**src/rtl/rf_pkg.sv**
```systemverilog
// Shared constants and FSM state encoding for the register-file access arbiter.
package rf_pkg;

  localparam int RF_ADDR_W       = 5;
  localparam int RF_DATA_W       = 32;
  localparam int RF_STARVE_LIMIT = 4;

  // Arbiter states; core_stall is decoded directly from this register.
  typedef enum logic [2:0] {
    IDLE     = 3'd0,
    WR_WAIT  = 3'd1,
    WR_STALL = 3'd2,
    RD_ISSUE = 3'd3,
    RD_DATA  = 3'd4,
    RSP      = 3'd5
  } state_t;

endpackage

```
**src/rtl/regfile_access_arbiter.sv**
```systemverilog
// Shares the 32x32 register file between the core pipeline and the host debug
// channel. The core owns the ports by default; host writes slip into idle
// write-port cycles (or force a one-cycle stall after starvation), host reads
// freeze the core for two cycles while port A is borrowed.
module regfile_access_arbiter
  import rf_pkg::*;
#(
  parameter int ADDR_W       = RF_ADDR_W,
  parameter int DATA_W       = RF_DATA_W,
  parameter int STARVE_LIMIT = RF_STARVE_LIMIT
) (
  input  logic              clk,
  input  logic              reset,
  input  logic              core_wr_en,
  input  logic [ADDR_W-1:0] core_wr_addr,
  input  logic [DATA_W-1:0] core_wr_data,
  input  logic [ADDR_W-1:0] core_rd_addr_a,
  input  logic [ADDR_W-1:0] core_rd_addr_b,
  output logic              core_stall,
  input  logic              host_req_valid,
  output logic              host_req_ready,
  input  logic              host_req_we,
  input  logic [ADDR_W-1:0] host_req_addr,
  input  logic [DATA_W-1:0] host_req_data,
  output logic              host_rsp_valid,
  output logic [DATA_W-1:0] host_rsp_data,
  output logic              rf_write,
  output logic [ADDR_W-1:0] rf_wr_addr,
  output logic [DATA_W-1:0] rf_wr_data,
  output logic [ADDR_W-1:0] rf_rd_addr_a,
  output logic [ADDR_W-1:0] rf_rd_addr_b,
  input  logic [DATA_W-1:0] rf_rd_data_a
);

  // Counter is one bit wider than needed for LIMIT-1 so it can never wrap.
  localparam int CNT_W = $clog2(STARVE_LIMIT) + 1;

  state_t              state_reg, state_next;
  logic [CNT_W-1:0]    starve_cnt_reg;
  logic                req_we_reg;
  logic [ADDR_W-1:0]   req_addr_reg;
  logic [DATA_W-1:0]   req_data_reg;
  logic [DATA_W-1:0]   rsp_data_reg;
  logic                starved;

  assign starved = (starve_cnt_reg == CNT_W'(STARVE_LIMIT - 1));

  // State register, request capture, starvation counter and response data.
  always_ff @(posedge clk) begin
    if (reset) begin
      state_reg      <= IDLE;
      starve_cnt_reg <= '0;
      req_we_reg     <= 1'b0;
      req_addr_reg   <= '0;
      req_data_reg   <= '0;
      rsp_data_reg   <= '0;
    end else begin
      state_reg <= state_next;
      case (state_reg)
        IDLE: begin
          if (host_req_valid) begin
            req_we_reg     <= host_req_we;
            req_addr_reg   <= host_req_addr;
            req_data_reg   <= host_req_data;
            starve_cnt_reg <= '0;
            rsp_data_reg   <= '0;
          end
        end
        WR_WAIT: begin
          if (core_wr_en) begin
            starve_cnt_reg <= starve_cnt_reg + CNT_W'(1);
          end
        end
        RD_DATA: begin
          rsp_data_reg <= req_we_reg ? '0 : rf_rd_data_a;
        end
        default: ;
      endcase
    end
  end

  // Next-state and port steering; the core owns every port unless overridden.
  always_comb begin
    state_next     = state_reg;
    host_req_ready = 1'b0;
    rf_write       = core_wr_en;
    rf_wr_addr     = core_wr_addr;
    rf_wr_data     = core_wr_data;
    rf_rd_addr_a   = core_rd_addr_a;
    case (state_reg)
      IDLE: begin
        host_req_ready = 1'b1;
        if (host_req_valid) begin
          state_next = host_req_we ? WR_WAIT : RD_ISSUE;
        end
      end
      WR_WAIT: begin
        if (!core_wr_en) begin
          rf_write   = 1'b1;
          rf_wr_addr = req_addr_reg;
          rf_wr_data = req_data_reg;
          state_next = RSP;
        end else if (starved) begin
          state_next = WR_STALL;
        end
      end
      WR_STALL: begin
        // Core is stalled and holds its own write for the next cycle.
        rf_write   = 1'b1;
        rf_wr_addr = req_addr_reg;
        rf_wr_data = req_data_reg;
        state_next = RSP;
      end
      RD_ISSUE: begin
        rf_write     = 1'b0;
        rf_rd_addr_a = req_addr_reg;
        state_next   = RD_DATA;
      end
      RD_DATA: begin
        // Port A goes back to the core so its data is valid again in RSP.
        rf_write   = 1'b0;
        state_next = RSP;
      end
      RSP: begin
        state_next = IDLE;
      end
      default: begin
        state_next = IDLE;
      end
    endcase
  end

  assign core_stall     = (state_reg == WR_STALL) || (state_reg == RD_ISSUE) ||
                          (state_reg == RD_DATA);
  assign host_rsp_valid = (state_reg == RSP);
  assign host_rsp_data  = rsp_data_reg;
  assign rf_rd_addr_b   = core_rd_addr_b;

endmodule

```
**config.mk**
```make
export PLATFORM = asap7
export DESIGN_NAME = regfile_access_arbiter
export DESIGN_NICKNAME = d
export VERILOG_FILES = /design/src/rtl/rf_pkg.sv /design/src/rtl/regfile_access_arbiter.sv
export SDC_FILE = /design/constraint.sdc
export NUM_CORES = 1
export LEC_CHECK = 0
export ABC_AREA = 1
export BUFFER_PORTS_ARGS = -buffer_cell BUFx2_ASAP7_75t_R
export CORE_UTILIZATION = 25
export CORNER = BC
export CTS_BUF_LIST = BUFx8_ASAP7_75t_R
export CTS_CLUSTER_SIZE = 20
export DETAILED_ROUTE_END_ITERATION = 10
export GPL_ROUTABILITY_DRIVEN = 0
export PLACE_DENSITY_LB_ADDON = 0.05
export RECOVER_POWER = 100
export SLEW_MARGIN = 40
export SYNTH_ARGS = -nofsm -noshare
export SYNTH_HDL_FRONTEND = slang
export SYNTH_SLANG_ARGS = --single-unit
```
**constraint.sdc**
```tcl
# times in ps, capacitances in fF
create_clock -name clk -period 242 [get_ports clk]
set_input_delay 0 -clock clk [delete_from_list [all_inputs] [get_ports clk]]
set_output_delay 0 -clock clk [all_outputs]
set_load 10 [all_outputs]
```
==> run_results.csv, run 1 <==
group,metric,value,unit
clock_tree,path_clk_slew,12,ps
detailed_routing,dr_total_vias,5112,
worst_setup_path,r2r_end,"req_data_reg[5]",
sta,setup_viol,0,
placed_design,place.port_buffers,193,
detailed_routing,wl_m3,664,um
synthesis,yosys.area_share.simple,16.3,%
synthesis,synthesis.instances,425,
worst_setup_path,startpoint_type,"register",
worst_setup_path,path_cells,"NAND3x1, OAI21x1, BUFx6f, BUFx3, NAND2x1, OA21x2, BUFx2",
synthesis,synth_compound_area_share,33.7,%
sta,min_period,227,ps
worst_setup_path,cp_slowest_cell,"DFFHQNx1",
floorplanning,core,222,um2
synthesis,ys_warn_count,1,
worst_setup_path,cp.required,242,ps
floorplanning,start_util,25.4,%
clock_tree,clock_latency,40,ps
clock_tree,cts-root-buf,"BUFx8",
worst_setup_path,cp-endpoint,"rf_wr_data[17]",
detailed_routing,drtPass1Iterations,3,
layout,post-route-util,40.4,%
synthesis,ys_types,27,
power_and_ir_drop,power.density,27400,nW/um2
worst_setup_path,slowest_delay,52,ps
layout,drive_gt1_share,58.8,%
flow_run,cap_violations,0,
synthesis,synth.top_cells.by_count,"76 x DFFHQNx1, 45 x NOR2x1, 44 x INVx1",
worst_setup_path,reg2regPathDepth,9,
synthesis,post-synth-top-count-cell,"DFFHQNx1",
sta,fin_skew,2.07,ps
worst_setup_path,cp_max_fo,10,
sta,finalCritPeriodShare,93.6,%
global_routing,grt_start_max_net_pins,37,
detailed_routing,postRouteAntennaNets,0,
global_routing,grt_use_total,6.20,%
detailed_routing,wl_m2,570,um
layout,fillers,1235,
worst_setup_path,rrSetupSlack,19,ps
floorplanning,dieHeight,17.0,um
synthesis,synth_top_area_share,39.2,%
sta,holdWs,0.206,ps
worst_setup_path,critPathKind,"reg2out",
detailed_routing,wl_m4,124,um
layout,area_delta_synth_final,59.0,%
layout,antennaDiodeCount,0,
floorplanning,die_area,290,um2
synthesis,synthesis.nets,546,
run_status,status,"completed",
floorplanning,die_x,17.0,um
worst_setup_path,path_depth,7,
placed_design,dp_slack,42.4,ps
synthesis,ys_top_cells_by_area,"DFFHQNx1 39%, AOI21x1 8.5%, OAI21x1 8.5%",
detailed_routing,first_iter_violations,32,
clock_tree,clk_path_buf_depth,2,
layout,nets,947,
synthesis,synthAdderAreaFrac,0,%
worst_setup_path,path_buf_inv,3,
synthesis,avgSynthCellArea,0.133,um2
sta,fmax,4410,MHz
global_routing,overflow,0,
power_and_ir_drop,p_total,2.46,mW
sta,worstMarginPinSlew,109,ps
worst_setup_path,arrival,227,ps
synthesis,synth_xor_area_share,0.284,%
synthesis,syn_area,56.5,um2
clock_tree,cts_tree,"done",
sta,relSlewSlack,66.0,%
detailed_routing,top_layer_used,"M5",
synthesis,synth_ff_type,"DFFHQNx1",
clock_tree,cts_num_sinks,76,
global_routing,grt_pass1_wl,2.29,mm
power_and_ir_drop,leakage,54.3,nW
clock_tree,cts_resized,0,
floorplanning,num_rows,55,
global_routing,grt_pass1_vias,5115,
synthesis,synth_comb_area_leader,"compound AO/OA/AOI/OAI gates",
sta,setup_tns,0,ps
placed_design,dpl_cell_area,72.3,um2
synthesis,yosysSeqAreaShare,39.2,%
worst_setup_path,r2r_start,"state_reg[1]",
clock_tree,cts_htree_levels,3,
detailed_routing,wirelength,1.47,mm
detailed_routing,post_drt_via_cell_ratio,5.44,
sta,setup_ws,15.4,ps
worst_setup_path,crit_start,"state_reg[2]",
worst_setup_path,crit_family,"buffers and inverters",
synthesis,ys_seq_elements,76,
detailed_routing,drc,0,
sta,slew_viol_final,0,
worst_setup_path,critPathCaptureType,"output pin",
placed_design,placedCellCount,711,
detailed_routing,wl_per_cell,1.56,um
layout,finalNonFillerCells,940,
floorplanning,io_pins,204,
hold_path,hold_class,"in2out",
synthesis,synth_area_leader_cell,"DFFHQNx1",
clock_tree,cts-buffers-inserted,9,
synthesis,async_flop_share,0,%
sta,grt_setup_unrepaired,"no",
sta,hold_viol_final,0,
layout,design_area,89.8,um2
placed_design,dp_hpwl,1.10,mm
power_and_ir_drop,ir_worst_vdd,0.00618,V
==> cell families after synthesis <==
logic type / after synthesis
AOI/OAI and AO/OA: 162
and+or+nand+nor: 101
buffers and inverters: 85
DFF: 76
xor gates and xnor gates: 1
==> layout by cell type (no fill, tap or decap), types with 2 or more instances in the layout <==
cell type / instances
AND2x2: 3
AND3x1: 3
AO21x1: 10
AOI21x1: 41
AOI22x1: 32
BUFx2: 412
BUFx3: 9
BUFx6f: 7
BUFx8: 11
DFFHQNx1: 76
INVx1: 43
INVx2: 3
INVx3: 4
NAND2x1: 44
NAND3x1: 2
NOR2x1: 46
OA21x2: 37
OAI21x1: 41
OR3x1: 2
==> how the worst min path moves through the flow <==
| stage | slack [ps] | cells past startpoint | end | start |
|---|---|---|---|---|
| after detailed placement | 0.2 | 0 | rf_rd_addr_b[4] | core_rd_addr_b[4] |
| after global routing | 0.4 | 0 | rf_rd_addr_b[4] | core_rd_addr_b[4] |
| after global placement | 0.2 | 0 | rf_rd_addr_b[4] | core_rd_addr_b[4] |
| after floorplan | 0.9 | 2 | host_rsp_data[0] | rf_rd_data_a[0] |
| after CTS | -29 | 3 | req_data_reg[11] | host_req_data[11] |
| final | 0.2 | 0 | rf_rd_addr_b[4] | core_rd_addr_b[4] |
==> cell type report <==
type	count	area, um2	area share, %
Clock buffer	11	1.92	2.14
Timing Repair Buffer	428	31.8	35.4
Tap cell	110	3.21	3.57
Sequential cell	76	22.2	24.7
Multi-Input combinational cell	264	28.3	31.5
Clock inverter	4	0.292	0.325
Inverter	47	2.14	2.39
==> routing by layer <==
layer	up-vias	GRT usage, %
M6	0	0
M4	122	2.67
M5	0	3.09
M1	2197	-
M2	2553	12.8
M7	-	0
M3	240	12.0
==> power by group <==
group          internal, mW  leakage, nW  switching, mW
clock                 0.213         1.87          0.178
sequential            0.622         12.4         0.0708
combinational         0.497         40.1          0.881
total                  1.33         54.3           1.13
==> timing repair <==
action	4_1_cts	5_1_grt
setup endpoints to repair	14	0
hold endpoints to repair	74	25
hold buffers	147	65
setup buffers	2	0
Power figures use the tool's default switching activity.
==> inputs of run 2 (changes only) <==
--- a/config.mk
+++ b/config.mk
@@ -13,7 +13,7 @@
 export CTS_CLUSTER_SIZE = 20
 export DETAILED_ROUTE_END_ITERATION = 10
 export GPL_ROUTABILITY_DRIVEN = 0
-export PLACE_DENSITY_LB_ADDON = 0.05
+export PLACE_DENSITY = 0.54
 export RECOVER_POWER = 100
 export SLEW_MARGIN = 40
 export SYNTH_ARGS = -nofsm -noshare
==> constraint.sdc (replaced) <==
# times in ps, capacitances in fF
create_clock -name clk -period 260 [get_ports clk]
set_input_delay 0 -clock clk [delete_from_list [all_inputs] [get_ports clk]]
set_output_delay 0 -clock clk [all_outputs]
set_load 10 [all_outputs]
==> run 2 against run 1 <==
Effect of this change:
- die area unchanged
- largest power group unchanged
- critical path depth unchanged
- final area about the same
- sequential share of layout area increased by 0.065 points
- critical path type unchanged
- global-route usage hardly changed
- sequential power fell by 6.2%
==> run_results.csv, run 2 (synthesis gave the netlist of run 1 again) <==
group,metric,value,unit
placed_design,placedCellCount,705,
sta,relSlewSlack,62.0,%
floorplanning,die_area,290,um2
layout,fillers,1073,
worst_setup_path,slowest_delay,50,ps
run_status,status,"completed",
floorplanning,start_util,25.4,%
sta,fin_skew,2.87,ps
detailed_routing,wirelength,1.49,mm
hold_path,hold_class,"in2out",
global_routing,grt_use_total,6.21,%
worst_setup_path,cp_max_fo,44,
floorplanning,num_rows,55,
worst_setup_path,critPathKind,"reg2out",
layout,mostFrequentLayoutCells,"404 x BUFx2, 73 x DFFHQNx1, 45 x NOR2x1",
worst_setup_path,crit_family,"buffers and inverters",
layout,area_delta_synth_final,58.9,%
power_and_ir_drop,power.density,25700,nW/um2
worst_setup_path,critPathCaptureType,"output pin",
detailed_routing,first_iter_violations,46,
layout,finalNonFillerCells,935,
sta,fmax,4040,MHz
layout,post-route-util,40.4,%
floorplanning,die_x,17.0,um
clock_tree,clock_latency,42,ps
worst_setup_path,startpoint_type,"register",
worst_setup_path,rrSetupSlack,33,ps
placed_design,place.port_buffers,193,
sta,holdWs,0.205,ps
sta,slew_viol_final,0,
flow_run,cap_violations,0,
worst_setup_path,cp_slowest_cell,"DFFHQNx2",
clock_tree,cts_tree,"done",
worst_setup_path,path_cells,"INVx2, NAND3x2, OAI21x1, BUFx6f, NAND2x1, OA21x2, BUFx2",
clock_tree,cts-buffers-inserted,9,
detailed_routing,wl_per_cell,1.59,um
floorplanning,core,222,um2
layout,drive_gt1_share,59.3,%
global_routing,grt_pass1_wl,2.31,mm
detailed_routing,drc,0,
layout,nets,941,
power_and_ir_drop,leakage,54.6,nW
global_routing,overflow,0,
sta,hold_viol_final,0,
floorplanning,dieHeight,17.0,um
sta,setup_viol,0,
clock_tree,path_clk_slew,14,ps
detailed_routing,post_drt_via_cell_ratio,5.59,
global_routing,grt_start_max_net_pins,45,
layout,antennaDiodeCount,0,
power_and_ir_drop,p_total,2.31,mW
worst_setup_path,path_buf_inv,3,
clock_tree,cts-root-buf,"BUFx8",
clock_tree,cts_num_sinks,76,
placed_design,dp_slack,50.6,ps
detailed_routing,dr_total_vias,5229,
floorplanning,io_pins,204,
clock_tree,cts_htree_levels,3,
global_routing,grt_pass1_vias,5273,
power_and_ir_drop,ir_worst_vdd,0.00631,V
detailed_routing,drtPass1Iterations,3,
layout,final_common_cell,"BUFx2",
clock_tree,clk_path_buf_depth,2,
sta,finalCritPeriodShare,95.1,%
worst_setup_path,cp.required,260,ps
worst_setup_path,arrival,247,ps
detailed_routing,postRouteAntennaNets,0,
sta,grt_setup_unrepaired,"yes",
sta,setup_ws,12.7,ps
placed_design,dp_hpwl,1.12,mm
sta,min_period,247,ps
sta,worstMarginPinSlew,122,ps
run 2: cell types whose count changed in the layout (fill, tap and decap cells not counted), sizes merged:
cell | previous run | this run
BUF | 439 | 432
INV | 51 | 53
run 2: path summary, 6_finish.rpt:
path / startpoint / end / cells after the start
setup / recovery: state_reg[0] / rf_wr_addr[1] / 7
hold / removal: core_rd_addr_b[0] / rf_rd_addr_b[0] / 0
setup reg to reg: state_reg[1] / host_rsp_data[11] / 8
hold reg to reg: req_we_reg / req_we_reg / 1
run 2: timing repair:
action                                  CTS  global route
hold buffers                            147            65
resized for setup                         0             5
endpoints found under the setup margin    0            17
setup buffers                             0             2
hold endpoints to repair                 74            25
run 2: cell type report:
cell class	instances	area (um2)	area share, %
repair buffers	422	31.3	34.9
multi-input cells	264	28.6	31.8
flip-flops and latches	76	22.2	24.7
well taps	110	3.21	3.57
inverters	47	2.14	2.39
clock buffers	10	1.75	1.95
clock inverters	6	0.583	0.650
run 2: per-stage QoR:
stage                     area (um2)  TNS [ps]
after floorplan                 56.5         0
final                           89.8         0
after CTS                       84.7         0
after global routing            89.8     -1.83
after detailed placement        71.6         0
after global placement          71.6         0
run 2: power by group:
group | switching [mW] | internal [mW]
Clock | 0.188 | 0.190
Sequential | 0.0695 | 0.580
Combinational | 0.822 | 0.455
Total | 1.08 | 1.23
run 2: worst reg2reg max path, stage by stage, from the launching register on:
cell and delay [ps]:
DFFHQNx2 52, BUFx3 19, NAND2x2 9, INVx1 17, AND3x1 44, BUFx3 38
AOI22x1 11, BUFx2 17, NOR2x1 7
run 2: routing by layer:
metal | global-route usage [%] | wire length (um) | vias up
M1 | - | - | 2185
M2 | 12.1 | 522 | 2643
M3 | 12.4 | 729 | 253
M4 | 2.12 | 112 | 148
M5 | 3.86 | 124 | 0
M6 | 0 | 0 | 0
M7 | 0 | 0 | -
